**config.mk**
```make
export PLATFORM = ihp-sg13g2
export DESIGN_NAME = pipe_stage_skid
export DESIGN_NICKNAME = d
export VERILOG_FILES = /design/src/rtl/pipe_stage_skid.sv
export SDC_FILE = /design/constraint.sdc
export NUM_CORES = 1
export LEC_CHECK = 0
export BUFFER_PORTS_ARGS = -buffer_cell sg13g2_buf_2
export CAP_MARGIN = 5
export CORE_MARGIN = 25
export CORE_UTILIZATION = 55
export CTS_CLUSTER_DIAMETER = 60
export DETAILED_ROUTE_END_ITERATION = 12
export PLACE_DENSITY = 0.82
export SYNTH_ARGS = -nofsm -noshare
export SYNTH_HDL_FRONTEND = slang
export SYNTH_SLANG_ARGS = --single-unit
```
**constraint.sdc**
```tcl
create_clock -name clk_i -period 2.7 [get_ports clk_i]
set_input_delay 0.675 -clock clk_i [delete_from_list [all_inputs] [get_ports clk_i]]
set_output_delay 0.675 -clock clk_i [all_outputs]
set_load 0.02 [all_outputs]
```
**src/rtl/pipe_stage_skid.sv**
```systemverilog
// pipe_stage_skid: elastic pipeline stage with two-entry skid buffer, flush and saturating bubble counter
module pipe_stage_skid #(
  parameter int DATA_W     = 32,
  parameter int CNT_W      = 16,
  parameter bit CLEAR_DATA = 1'b1
) (
  input  logic              clk_i,
  input  logic              rst_i,
  input  logic              flush_i,
  input  logic              up_valid_i,
  output logic              up_ready_o,
  input  logic [DATA_W-1:0] up_data_i,
  output logic              dn_valid_o,
  input  logic              dn_ready_i,
  output logic [DATA_W-1:0] dn_data_o,
  output logic [1:0]        occupancy_o,
  input  logic              cnt_clr_i,
  output logic [CNT_W-1:0]  bubble_cnt_o
);
  typedef enum logic [1:0] {EMPTY = 2'd0, HALF = 2'd1, FULL = 2'd2} state_t;
  localparam logic [DATA_W-1:0] ZERO = '0;
  state_t            state_q, state_d;
  logic [DATA_W-1:0] main_q, main_d, skid_q, skid_d;
  logic              up_ready_q, up_ready_d;
  logic [CNT_W-1:0]  cnt_q, cnt_d;
  logic              up_fire, dn_fire;
  always_comb begin
    up_fire = up_valid_i && up_ready_q;
    dn_fire = (state_q != EMPTY) && dn_ready_i;
    state_d = state_q;
    main_d  = main_q;
    skid_d  = skid_q;
    case (state_q)
      EMPTY: if (up_fire) begin
        state_d = HALF;
        main_d  = up_data_i;
      end
      HALF: if (up_fire && dn_fire) begin
        main_d = up_data_i;
      end else if (up_fire) begin
        state_d = FULL;
        skid_d  = up_data_i;
      end else if (dn_fire) begin
        state_d = EMPTY;
        main_d  = CLEAR_DATA ? ZERO : main_q;
      end
      FULL: if (dn_fire) begin
        state_d = HALF;
        main_d  = skid_q;
        skid_d  = CLEAR_DATA ? ZERO : skid_q;
      end
      default: state_d = EMPTY;
    endcase
    // flush wins over any transfer, including an accepted up-fire
    if (flush_i) begin
      state_d = EMPTY;
      main_d  = CLEAR_DATA ? ZERO : main_d;
      skid_d  = CLEAR_DATA ? ZERO : skid_d;
    end
    up_ready_d = (state_d != FULL);
    cnt_d = cnt_clr_i ? '0 :
            (dn_ready_i && state_q == EMPTY && cnt_q != '1) ? cnt_q + CNT_W'(1) : cnt_q;
  end
  always_ff @(posedge clk_i or posedge rst_i) begin
    if (rst_i) begin
      state_q    <= EMPTY;
      main_q     <= '0;
      skid_q     <= '0;
      up_ready_q <= 1'b0;
      cnt_q      <= '0;
    end else begin
      state_q    <= state_d;
      main_q     <= main_d;
      skid_q     <= skid_d;
      up_ready_q <= up_ready_d;
      cnt_q      <= cnt_d;
    end
  end
  assign up_ready_o   = up_ready_q;
  assign dn_valid_o   = (state_q != EMPTY);
  assign dn_data_o    = main_q;
  assign occupancy_o  = state_q;
  assign bubble_cnt_o = cnt_q;
endmodule

```
======== Word level (Yosys, flattened, before mapping) ========
Cells that the tools add are included.
word-level totals
  bits in writable memories ............... 0
  word-level logic and storage cells ...... 47
  bits in registers ....................... 83
  ROM bits ................................ 0
  latch bits .............................. 0
  memories kept ........................... 0
  output and inout port bits .............. 52
operators by class
  mux-type cells .......................... 19
  equality and inequality tests ........... 10
  $lt $le $gt $ge ......................... 0
  add/sub/neg operators ................... 1
  shifts and indexed selects .............. 0
  bitwise logic cells ..................... 0
  div/mod/pow operators ................... 0
  reduce and logical (&&, ||, !) cells .... 12
  multipliers ............................. 0
operator list
  operator                                                                count
  32-bit two-way mux                                                      8
  32-bit one-hot mux with 3 select lines                                  1
  32-bit one-hot mux with 2 select lines                                  1
  16-bit two-way mux                                                      2
  16-bit by 1-bit adder with 16-bit output (second input constant)        1
  16-bit inequality test (second input constant)                          1
  2-bit two-way mux                                                       6
  3-bit inequality test (second input constant)                           4
  4-bit inequality test (second input constant)                           2
  2-bit one-hot mux with 3 select lines                                   1
  1-bit logical AND                                                       5
  5-bit AND reduction                                                     1
  4-bit AND reduction                                                     1
  2-bit nonzero test                                                      2
  4-bit nonzero test                                                      1
  3-bit nonzero test                                                      1
  2-bit by 1-bit equality test with 1-bit output (second input constant)  1
  2-bit equality test (second input constant)                             1
  2-bit zero test                                                         1
  2-bit inequality test (second input constant)                           1

======== Longest topological paths before layout ========
Gate-level depths: netlist of the first run.
  word-level depth ........................ 8
  mapped depth ............................ 8
  gate-level depth less buffers ........... 4

======== Worst setup path after synthesis of the first run ========
Ideal clock, no wire load.
  path kind ............................... input-to-reg
  from .................................... input dn_ready_i
  to ...................................... register cnt_q[8], in the netlist bubble_cnt_o[8]
  buffers on the path ..................... 1
  setup time .............................. 122 ps
  required time ........................... 2,578 ps
  stages on the path ...................... 5
  data arrival time ....................... 1,463 ps
  setup slack ............................. 1,115 ps
  path through ............................ buf_8 nor2b_2 nand4_1 nor4_1 mux2_1
on the way
  longest elaborated chain between the ends .. 3
RTL lines
  element                          RTL line  text
  from (decl)                      14        input logic dn_ready_i,
  1-bit logical AND (2 in series)  62        (dn_ready_i && state_q == EMPTY && cnt_q != '1) ? cnt_q + CNT_W'(1) : cnt_q;
  2-bit nonzero test (no line)     -
  to (signal assigned)             76        cnt_q <= cnt_d;
  to (decl)                        25        logic [CNT_W-1:0] cnt_q, cnt_d;
Every way passes these cells.
A chain may end at the register's enable or synchronous reset.

======== Worst setup path after layout of the first run ========
  from .................................... register state_q[1], in the netlist occupancy_o[1]
  to ...................................... register skid_q[3]
on the way
  longest elaborated chain between the ends .. 5
RTL lines
  element                          RTL line  text
  from (decl)                      22        state_t state_q, state_d;
  from (signal assigned)           72        state_q <= state_d;
  2-bit nonzero test               29        dn_fire = (state_q != EMPTY) && dn_ready_i;
  1-bit logical AND                29
  1-bit logical AND                38        HALF: if (up_fire && dn_fire) begin
  3-bit inequality test (no line)  -
  4-bit AND reduction (no line)    -
  to (signal assigned)             74        skid_q <= skid_d;
  to (decl)                        23        logic [DATA_W-1:0] main_q, main_d, skid_q, skid_d;
Parallel ways exist; a longest one is shown, timed or not.

==> results of run 1 <==
==> registers in the layout, summed over array words and instances, names as in the netlist <==
name          count
bubble_cnt_o     16
occupancy_o       2
skid_q           32
up_ready_o        1
dn_data_o        32
==> area by class of cell <==
type	count	share of cell area [%]
Timing Repair Buffer	137	13.5
Sequential cell	83	47.4
Clock buffer	17	4.57
Inverter	9	0.571
Clock inverter	13	0.825
Multi-Input combinational cell	260	33.1
==> worst reg2reg max path: stages, from the launching register on <==
cell	delay, ns
dfrbpq_1	0.22
buf_1	0.18
nor2b_2	0.09
and3_1	0.11
a221oi_1	0.27
buf_1	0.22
buf_1	0.24
mux2_1	0.21
==> synth_stat cells, types with 2 or more instances <==
| cell | number | area share [%] |
|---|---|---|
| buf_1 | 17 | 1.7 |
| a21oi_1 | 13 | 1.6 |
| buf_4 | 6 | 1.2 |
| nor3_1 | 10 | 1.3 |
| nor2b_1 | 10 | 1.3 |
| dfrbpq_1 | 83 | 56 |
| a21o_1 | 3 | 0.53 |
| nand3_1 | 41 | 5.1 |
| o21ai_1 | 34 | 4.3 |
| a22oi_1 | 32 | 4.8 |
| nor2_1 | 8 | 0.80 |
| a221oi_1 | 2 | 0.40 |
| nor4_1 | 5 | 0.75 |
| and2_1 | 35 | 4.4 |
| nand2_1 | 9 | 0.90 |
| buf_2 | 5 | 0.63 |
| nor4_2 | 2 | 0.60 |
| nand4_1 | 7 | 1.1 |
| mux2_1 | 37 | 9.3 |
| inv_1 | 9 | 0.68 |
| nor2b_2 | 2 | 0.35 |
| and4_1 | 4 | 0.80 |
==> how the worst max path moves through the flow <==
stage	from	endpoint	slack, ns	cells past startpoint
floorplan	rst_i	bubble_cnt_o[0]	0.38	1
global placement	dn_ready_i	skid_q[2]	0.77	6
detailed placement	dn_ready_i	skid_q[0]	0.70	6
CTS	occupancy_o[1]	skid_q[3]	1.03	7
global route	occupancy_o[1]	dn_data_o[17]	0.89	7
finish	occupancy_o[1]	skid_q[3]	1.06	7
==> metal layers <==
metal | wire [µm] | vias to the layer above | part of all wire [%]
Metal5 | 0 | - | 0
Metal2 | 8290 | 1591 | 54
Metal3 | 6770 | 96 | 44
Metal4 | 393 | 0 | 2.5
Metal1 | - | 1710 | -
==> cell families (layout without fill, tap and decap cells) <==
logic type	count (synthesis)	after routing	synth area share [%]
simple gates	138	138	18.1
mux	37	37	9.28
compound gates	85	85	11.8
buf+inv	38	176	4.54
flops	83	83	56.2
==> cells in the final DEF, fill, tap and decap left out, drive strengths merged <==
| cell type | instances |
|---|---|
| nand2b | 1 |
| nor3 | 11 |
| nand4 | 7 |
| a21o | 3 |
| nand3b | 1 |
| mux2 | 37 |
| nor4 | 7 |
| a21oi | 14 |
| buf | 154 |
| and2 | 35 |
| inv | 22 |
| dfrbpq | 83 |
| o21ai | 34 |
| nor2 | 8 |
| nor2b | 12 |
| nand2 | 9 |
| or2 | 1 |
| a221oi | 2 |
| and3 | 1 |
| a22oi | 32 |
| and4 | 4 |
| nand3 | 41 |
==> power by group <==
group / internal, mW / switching (mW)
Sequential: 1.77 / 0.0353
Clock: 0.462 / 0.335
Combinational: 0.115 / 0.155
Total: 2.35 / 0.525
==> summary.txt, run 1 <==
Outcome
  • Status: finished with violations
  • Failing checks: max-fanout violations

Floorplanning
  • Tap Cells: 0
  • Die width: 165 µm
  • I/O pin cnt: 90
  • Core Area: 12500 µm²
  • Die height: 165 µm
  • Num rows: 29
  • Die area: 27100 µm²
  • Initial core utilization: 57.8%

STA
  • Max-slew headroom: 84.8%
  • Worst Tran Pin Value: 0.381 ns
  • Min Clock Period, post-route: 1.64 ns
  • Clock skew: 0.00447 ns
  • RSZ-0062 raised after global routing: false
  • TNS Setup: 0 ns
  • Endpoints failing setup: 0
  • Crit share post-route: 60.7%
  • Final Hold Viols: 0
  • Max-fanout violation count: 1
  • Fin. max-slew vios: 0
  • Fmax: 610 MHz
  • Setup ws final: 1.06 ns
  • Hold slack: 0.291 ns

CTS
  • # hold bufs at CTS: 0
  • CTS Buffer Depth: 2
  • Count of cells resized by post-cts repair: 0
  • Worst-path clk slew: 0.03 ns
  • Worst skew pair latency: 0.34 ns
  • Total CTS buffers: 17
  • CTS sink cnt: 83
  • H-tree level count: 4
  • Post-CTS Setup Inserts: 0
  • CTS tree: built
  • Clk root buf: buf_4

GRT
  • Largest net degree at the start of global routing: 17
  • Metal4 usage in global routing: 0%
  • Total GRT Usage: 7.96%
  • Global route hottest layer: Metal2
  • Initial antenna violation count: 0
  • First-pass GRT wire length: 24200 µm
  • Vias in the first global route: 3532
  • GRT Metal2 Usage: 20.9%
  • Metal3 Use GR: 11.9%
  • Gr ovfl total: 0

Final layout
  • Multi-input gate area: 2840 µm²
  • Register area: 4070 µm²
  • Filler cell count: 582
  • P&R area growth vs syn: 18.5%
  • Post-route cell area: 8570 µm²
  • Final net count: 546
  • Fin cells: 519
  • Share of layout cells above drive strength 1: 21.8%
  • Fin util: 68.5%
  • ANT cells: 0

Worst setup path
  • Setup CP Type: reg -> reg
  • CP max stage cell: a221oi_1
  • Reg2reg setup slack: 1.06 ns
  • Depth of the worst register-to-register path: 7
  • Worst reg2reg startpoint: occupancy_o[1]
  • Worst Setup Start Kind: flop
  • Largest stage delay, worst path: 0.27 ns
  • Most frequent CP cell: buf_1
  • Worst-path fanout max: 8
  • CP Buf/Inv Count: 3
  • Endpoint class of the critical path: flop
  • WP data required: 2.92 ns
  • Critical Path, Cell by Cell: buf_1, nor2b_2, and3_1, a221oi_1, buf_1, buf_1, mux2_1
  • Reg2Reg Capture Point: skid_q[3]
  • Crit path max-delay family: buffers and inverters
  • CP arrival: 1.86 ns

Route
  • Vias per cell: 6.55
  • Pre-antenna DRT Iters: 4
  • First DRT Iteration DRCs: 338
  • Detailed-route via count: 3397
  • Wirelength per Cell: 29.8 µm
  • Routed Antenna Nets: 0
  • Post-Route WL: 15500 µm
  • Drt drc: 0

Min path
  • Hold path depth: 2
  • Worst Hold Class: reg -> reg
  • Critical hold path startpoint: dn_data_o[3]
  • Worst hold endpoint: dn_data_o[3]

Power
  • Cell Pwr Density: 335 nW/µm²
  • Power after layout: 2.88 mW
  • Pleak: 304 nW
  • Peak supply drop: 3260 µV

Placed design
  • Inst Count DP: 489
  • GPL Wtd Cong: 0.505
  • Post-DP Area: 8110 µm²
  • PortBufs: 89
  • Hpwl dp: 11900 µm
  • Post-Place Setup Slack: 0.701 ns

Logic synthesis
  • Syn Std Cell Area: 7230 µm²
  • Unique masters post-synth: 29
  • Seq/Total Area, Yosys: 56.2%
  • Synth Area per Inst: 19.0 µm²
  • Post-synth top flop: dfrbpq_1
  • Synth Net Count: 419
  • Post-Synthesis Cells: 381
  • Synth Warn #: 1
  • Yosys reg bits: 83

Job
  • Max Cap Viol: 0
Power figures use the tool's default switching activity.
==> run 2: changes to the inputs <==
- CORE_UTILIZATION: 55 -> 50
- PLACE_DENSITY: 0.82 -> 0.78
- clock period: 2.7 -> 1.32 ns (I/O delays scaled with it)
==> summary.txt, run 2 (synthesis gave the netlist of run 1 again) <==
STA
  • Crit share post-route: 91.4%
  • Max-fanout violation count: 1 (unchanged)
  • Fmax: 829 MHz
  • Worst Tran Pin Value: 0.291 ns (-0.0893 ns)
  • Clock skew: 0.00293 ns (-0.00153 ns)
  • Max-slew headroom: 88.4% (+3.6 points)
  • RSZ-0062 raised after global routing: false
  • Min Clock Period, post-route: 1.21 ns
  • Final Hold Viols: 0 (unchanged)
  • Endpoints failing setup: 0 (unchanged)
  • Fin. max-slew vios: 0 (unchanged)

Floorplanning
  • Die area: 29000 µm² (+6.9%)
  • I/O pin cnt: 90 (unchanged)
  • Core Area: 14000 µm² (+12%)
  • Num rows: 31 (+6.9%)
  • Initial core utilization: 51.7% (-6.1 points)
  • Die width: 170 µm (+3.4%)
  • Die height: 170 µm (+3.4%)
  • Tap Cells: 0 (unchanged)

Final layout
  • Fin util: 63.6% (-4.9 points)
  • Post-route cell area: 8900 µm² (+3.8%)
  • Register area: 4070 µm² (about the same)
  • Filler cell count: 707 (+21%)
  • ANT cells: 0 (unchanged)
  • Most frequent cells in the layout: buf_2, dfrbpq_1, buf_1, nand3_1, mux2_1
  • Final net count: 570 (+4.4%)
  • Leading cell type in the layout, fill and taps excluded: buf_2
  • Share of layout cells above drive strength 1: 26.2% (+4.4 points)
  • Multi-input gate area: 2840 µm² (+0.13%)
  • P&R area growth vs syn: 23.1%

GRT
  • First-pass GRT wire length: 24500 µm (+1.5%)
  • Largest net degree at the start of global routing: 17 (unchanged)
  • Total GRT Usage: 7.49% (-0.47 points)
  • Vias in the first global route: 3586 (+1.5%)
  • Gr ovfl total: 0 (unchanged)
  • Initial antenna violation count: 0 (unchanged)

Min path
  • Worst Hold Class: in -> reg
  • Critical hold path startpoint: flush_i

Outcome
  • Failing checks: max-fanout violations
  • Status: finished with violations

Job
  • Max Cap Viol: 0 (unchanged)

Placed design
  • PortBufs: 89 (unchanged)
  • GPL Wtd Cong: 0.523 (+3.5%)
  • Post-DP Area: 8410 µm² (+3.7%)
  • Hpwl dp: 12600 µm (+5.9%)

Route
  • Pre-antenna DRT Iters: 4 (unchanged)
  • Drt drc: 0 (unchanged)
  • Vias per cell: 6.36 (-2.8%)
  • Detailed-route via count: 3454 (+1.7%)
  • Post-Route WL: 16000 µm (+3.8%)
  • Wirelength per Cell: 29.6 µm (-0.75%)
  • First DRT Iteration DRCs: 249 (-26%)
  • Routed Antenna Nets: 0 (unchanged)

CTS
  • Total CTS buffers: 17 (unchanged)
  • CTS tree: built
  • H-tree level count: 4 (unchanged)
  • Worst skew pair latency: 0.33 ns (about the same)
  • # hold bufs at CTS: 0 (unchanged)
  • CTS sink cnt: 83 (unchanged)
  • CTS Buffer Depth: 2 (unchanged)
  • Clk root buf: buf_4
  • Worst-path clk slew: 0.04 ns (about the same)

Worst setup path
  • Largest stage delay, worst path: 0.21 ns (-0.06 ns)
  • Critical Path, Cell by Cell: buf_2, or2_1, buf_2
  • Worst reg2reg startpoint: bubble_cnt_o[3]
  • Endpoint class of the critical path: output pin
  • WP data required: 0.99 ns (-1.93 ns)
  • Setup CP Type: reg -> out
  • Worst Setup Start Kind: flop
  • Most frequent CP cell: buf_2
  • Worst-path fanout max: 7 (-1)
  • CP arrival: 0.88 ns (-0.98 ns)
  • Critical path launch point: occupancy_o[1]
  • CP max stage cell: dfrbpq_2

Power
  • Net Sw Power: 1.07 mW (+100%)
  • Logic pwr share: 10.2% (+0.8 points)
  • Sequential Power Share: 62.5% (-0.4 points)
  • Clock share of power: 27.3% (-0.4 points)
  • Cell Pwr Density: 665 nW/µm² (+98%)
  • Peak supply drop: 17900 µV (+450%)
  • Switching share of power: 18.1% (-0.12 points)
  • Internal Power: 4.85 mW (+110%)
  • Pleak: 373 nW (+23%)
## run 2: changes by cell type in the layout (fill, tap and decap cells not counted), sizes merged
cell	before	now
buf	154	178
## run 2: worst max-delay path: cells and delay by family, from the launching register on
kind | cells | cell delay (ns)
buf+inv | 2 | 0.22
flops | 1 | 0.21
simple gates | 1 | 0.12
## run 2: final timing paths
kind / end / slack, ns / cells after the start
setup / recovery: dn_valid_o / 0.11 / 3
hold / removal: occupancy_o[0] / 0.16 / 2
setup reg to reg: bubble_cnt_o[14] / 0.12 / 4
hold reg to reg: dn_data_o[14] / 0.29 / 2
max in group asynchronous: skid_q[27] / 0.70 / 4
min in group asynchronous: dn_data_o[19] / 0.29 / 2
## run 2: layout make-up
cell class / instances / area share [%]
clock buffers: 17 / 4.40
clock inverters: 13 / 0.795
inverters: 9 / 0.571
multi-input cells: 260 / 31.9
flip-flops and latches: 83 / 45.7
repair buffers: 161 / 16.6
## run 2: what timing repair did
item,CTS,global route
setup endpoints to repair,0,16
setup buffers,0,2
resized for setup,0,4
hold endpoints to repair,0,0
## run 2: routing by layer
| layer | wire [µm] | track usage [%] | share of wire, % |
|---|---|---|---|
| Metal2 | 8280 | 19.0 | 52 |
| Metal3 | 7070 | 11.6 | 44 |
| Metal5 | 7 | 0 | 0.044 |
| Metal4 | 691 | 0.188 | 4.3 |
## run 2: power by group through the flow
stage / clock (mW) / sequential, mW / combinational, mW
2_1_floorplan: 0 / 3.77 / 0.301
3_3_place_gp: 0 / 3.73 / 0.591
3_5_place_dp: 0 / 3.73 / 0.609
4_1_cts: 1.63 / 3.70 / 0.609
5_1_grt: 1.75 / 3.71 / 0.661
6_report: 1.61 / 3.70 / 0.606
## run 2: stage by stage
| stage | instances | TNS (ns) | hold slack, ns | power (mW) | setup slack (ns) |
|---|---|---|---|---|---|
| after CTS | 541 | 0 | 0.151 | 5.94 | 0.0170 |
| after global routing | 543 | 0 | 0.147 | 6.12 | 0.0184 |
| after global placement | 511 | -0.0845 | 0.277 | 4.32 | -0.00903 |
| after detailed placement | 511 | -0.0338 | 0.280 | 4.34 | -0.0197 |
| final | 543 | 0 | 0.159 | 5.92 | 0.114 |
| after floorplan | 381 | 0 | 0.300 | 4.07 | 0.0591 |
==> run 3: changes to the inputs <==
- ABC_AREA: default -> 1
- CORE_UTILIZATION: 50 -> 49
- PLACE_DENSITY: 0.78 -> 0.77
==> summary.txt, run 3 <==
Floorplanning
  • Core Area: 13900 µm² (-0.40%)
  • Tap Cells: 0 (unchanged)
  • Num rows: 31 (unchanged)
  • Die width: 169 µm (-0.47%)
  • Initial core utilization: 50.2% (-1.5 points)
  • I/O pin cnt: 90 (unchanged)
  • Die area: 28700 µm² (-0.93%)
  • Die height: 169 µm (-0.47%)

Logic synthesis
  • Unique masters post-synth: 20 (-31%)
  • Post-synth top flop: dfrbpq_1
  • Leading area contributor after synthesis: dfrbpq_1
  • Seq/Total Area, Yosys: 58.1% (+1.9 points)
  • Yosys reg bits: 83 (unchanged)
  • Synth Net Count: 479 (+14%)
  • Most area-consuming cells after synthesis: dfrbpq_1, o21ai_1, nand2_1, nand3_1, a22oi_1
  • Most frequent cell after synthesis: dfrbpq_1
  • Synth Area per Inst: 15.9 µm² (-16%)
  • Yosys top cell area share: 58.1% (+1.9 points)
  • Synth cell count leaders: dfrbpq_1, nand2_1, o21ai_1, inv_1, nand3_1
  • Post-Synthesis Cells: 441 (+16%)
  • Syn Std Cell Area: 7000 µm² (-3.3%)
  • Synth Warn #: 1 (unchanged)

Worst setup path
  • WP data required: 1.53 ns (+0.54 ns)
  • CP arrival: 1.73 ns (+0.85 ns)
  • CP Buf/Inv Count: 2 (unchanged)
  • Most frequent CP cell: nor3_2
  • Reg2reg setup slack: -0.20 ns (-0.32 ns)
  • Worst Setup Start Kind: flop
  • Worst-path fanout max: 5 (-2)
  • Crit path max-delay family: simple AND/OR/NAND/NOR gates
  • Worst reg2reg startpoint: bubble_cnt_o[2]
  • Critical Path, Cell by Cell: inv_2, nor3_2, nand4_1, nor3_2, nand4_1, nor3_2, nand3_1, nand2_2, nand2_2, buf_2, nand2_1, nand2_1
  • Setup CP Type: reg -> reg
  • CP max stage cell: dfrbpq_2
  • Reg2Reg Capture Point: bubble_cnt_o[2]
  • Endpoint class of the critical path: flop
  • Largest stage delay, worst path: 0.19 ns (-0.02 ns)
  • Depth of the worst register-to-register path: 12 (+8)

Final layout
  • Fin util: 65.3% (+1.8 points)
  • Share of layout cells above drive strength 1: 26.1% (-0.043 points)
  • P&R area growth vs syn: 30.3%
  • Most frequent cells in the layout: buf_2, dfrbpq_1, o21ai_1, buf_1, nand2_1
  • Post-route cell area: 9120 µm² (+2.4%)
  • Leading cell type in the layout, fill and taps excluded: buf_2
  • Final net count: 659 (+16%)
  • ANT cells: 0 (unchanged)

STA
  • RSZ-0062 raised after global routing: true
  • Crit share post-route: 115% (+24 points)
  • Max-fanout violation count: 1 (unchanged)
  • Final Hold Viols: 0 (unchanged)
  • Fin. max-slew vios: 0 (unchanged)
  • Setup ws final: -0.201 ns (-0.315 ns)
  • TNS Setup: -2.99 ns (-2.99 ns)
  • Max-slew headroom: 90.5% (+2.2 points)
  • Min Clock Period, post-route: 1.52 ns (+0.315 ns)
  • Clock skew: 0.00817 ns (+0.00523 ns)
  • Worst Tran Pin Value: 0.237 ns (-0.0543 ns)
  • Endpoints failing setup: 16 (+16)
  • Fmax: 657 MHz (-21%)

Placed design
  • Hpwl dp: 12100 µm (-3.9%)
  • Post-DP Area: 8450 µm² (+0.43%)
  • PortBufs: 89 (unchanged)
  • GPL Wtd Cong: 0.537 (+2.7%)

Route
  • First DRT Iteration DRCs: 268 (+7.6%)
  • Routed Antenna Nets: 0 (unchanged)
  • Drt drc: 0 (unchanged)
  • DRT Metal2 WL: 8770 µm (+6.0%)
  • Vias per cell: 5.78 (-9.1%)
  • Metal4 Wirelength: 577 µm (-16%)
  • Wirelength per Cell: 24.6 µm (-17%)
  • Detailed-route via count: 3656 (+5.8%)
  • Post-Route WL: 15600 µm (-2.9%)
  • Pre-antenna DRT Iters: 4 (unchanged)
  • Metal3 routed WL: 6230 µm (-12%)

CTS
  • Clk root buf: buf_4
  • Worst-path clk slew: 0.03 ns (about the same)
  • CTS Buffer Depth: 2 (unchanged)
  • Total CTS buffers: 17 (unchanged)
  • Worst skew pair latency: 0.33 ns (about the same)
  • CTS tree: built
  • H-tree level count: 4 (unchanged)
  • # hold bufs at CTS: 0 (unchanged)
  • CTS sink cnt: 83 (unchanged)

Power
  • Internal Power: 4.85 mW (about the same)
  • Power after layout: 5.94 mW (+0.33%)
  • Sequential Power Share: 62.3% (-0.2 points)
  • Cell Pwr Density: 652 nW/µm² (-2.0%)
  • Clock share of power: 27.0% (-0.3 points)
  • Pleak: 358 nW (-4.0%)
  • Net Sw Power: 1.10 mW (+2.0%)
  • Switching share of power: 18.4% (+0.31 points)
  • Peak supply drop: 9860 µV (-45%)
  • Logic pwr share: 10.7% (+0.5 points)

GRT
  • First-pass GRT wire length: 24000 µm (-1.9%)
  • Total GRT Usage: 7.32% (-0.16 points)
  • Largest net degree at the start of global routing: 17 (unchanged)
  • Initial antenna violation count: 0 (unchanged)
  • Vias in the first global route: 3693 (+3.0%)
  • Gr ovfl total: 0 (unchanged)

Min path
  • Hold path depth: 3 (+1)
  • Worst Hold Class: in -> reg
  • Worst hold endpoint: skid_q[6]
  • Critical hold path startpoint: up_data_i[6]

Job
  • Max Cap Viol: 0 (unchanged)

Outcome
  • Status: finished with violations
  • Failing checks: max-fanout violations, negative setup slack
## run 3: repair_timing
action                                  in CTS  in global routing
pin swaps                                    3                  2
resized for setup                           12                 10
endpoints found under the setup margin      31                 71
setup buffers                               15                  3
endpoints found under the hold margin        0                  0
## run 3: layer usage
layer / track usage, % / vias to the layer above / share of wire (%)
Metal1: - / 1923 / -
Metal2: 19.9 / 1635 / 56
Metal3: 10.3 / 98 / 40
Metal4: 0.220 / 0 / 3.7
Metal5: 0 / - / 0
## run 3: kinds of logic after synthesis
group | after synthesis | share of synthesized area (%)
compound gates | 106 | 14.6
flops | 83 | 58.1
buf+inv | 84 | 7.39
simple gates | 168 | 19.9
## run 3: how the worst max path moves through the flow
stage                          from              end  slack, ns  cells past startpoint
floorplan           bubble_cnt_o[1]  bubble_cnt_o[2]      -0.29                     12
global placement    bubble_cnt_o[2]  bubble_cnt_o[1]      -0.06                     12
detailed placement  bubble_cnt_o[2]  bubble_cnt_o[2]      -0.15                     12
CTS                 bubble_cnt_o[1]  bubble_cnt_o[2]      -0.14                     12
global route        bubble_cnt_o[2]  bubble_cnt_o[8]      -0.36                     12
finish              bubble_cnt_o[2]  bubble_cnt_o[2]      -0.20                     12
## run 3: power by group through the flow
stage | registers (mW) | logic, mW | clock network, mW
floorplan | 3.78 | 0.257 | 0
global placement | 3.73 | 0.603 | 0
detailed placement | 3.74 | 0.622 | 0
CTS | 3.70 | 0.628 | 1.62
global route | 3.71 | 0.701 | 1.72
finish | 3.70 | 0.636 | 1.60
## run 3: metrics by stage
step                instances  hold WS [ns]  setup slack (ns)
floorplan                 441         0.278            -0.290
global placement          588         0.276           -0.0647
detailed placement        588         0.279            -0.150
CTS                       629         0.165            -0.136
global route              632         0.162            -0.364
finish                    632         0.175            -0.201
## run 3: worst reg2reg max path: cells and delay by family (launching register included)
| kind | cells | stage delay, ns |
|---|---|---|
| buffers and inverters | 2 | 0.15 |
| flip-flops | 1 | 0.19 |
| AND/OR/NAND/NOR | 10 | 1.08 |
## run 3: cell type report
class	count	area (µm²)
clock inverters	13	70.8
multi-input cells	274	2470
fillers	717	4830
flip-flops and latches	83	4080
clock buffers	17	392
inverters	56	316
repair buffers	189	1790
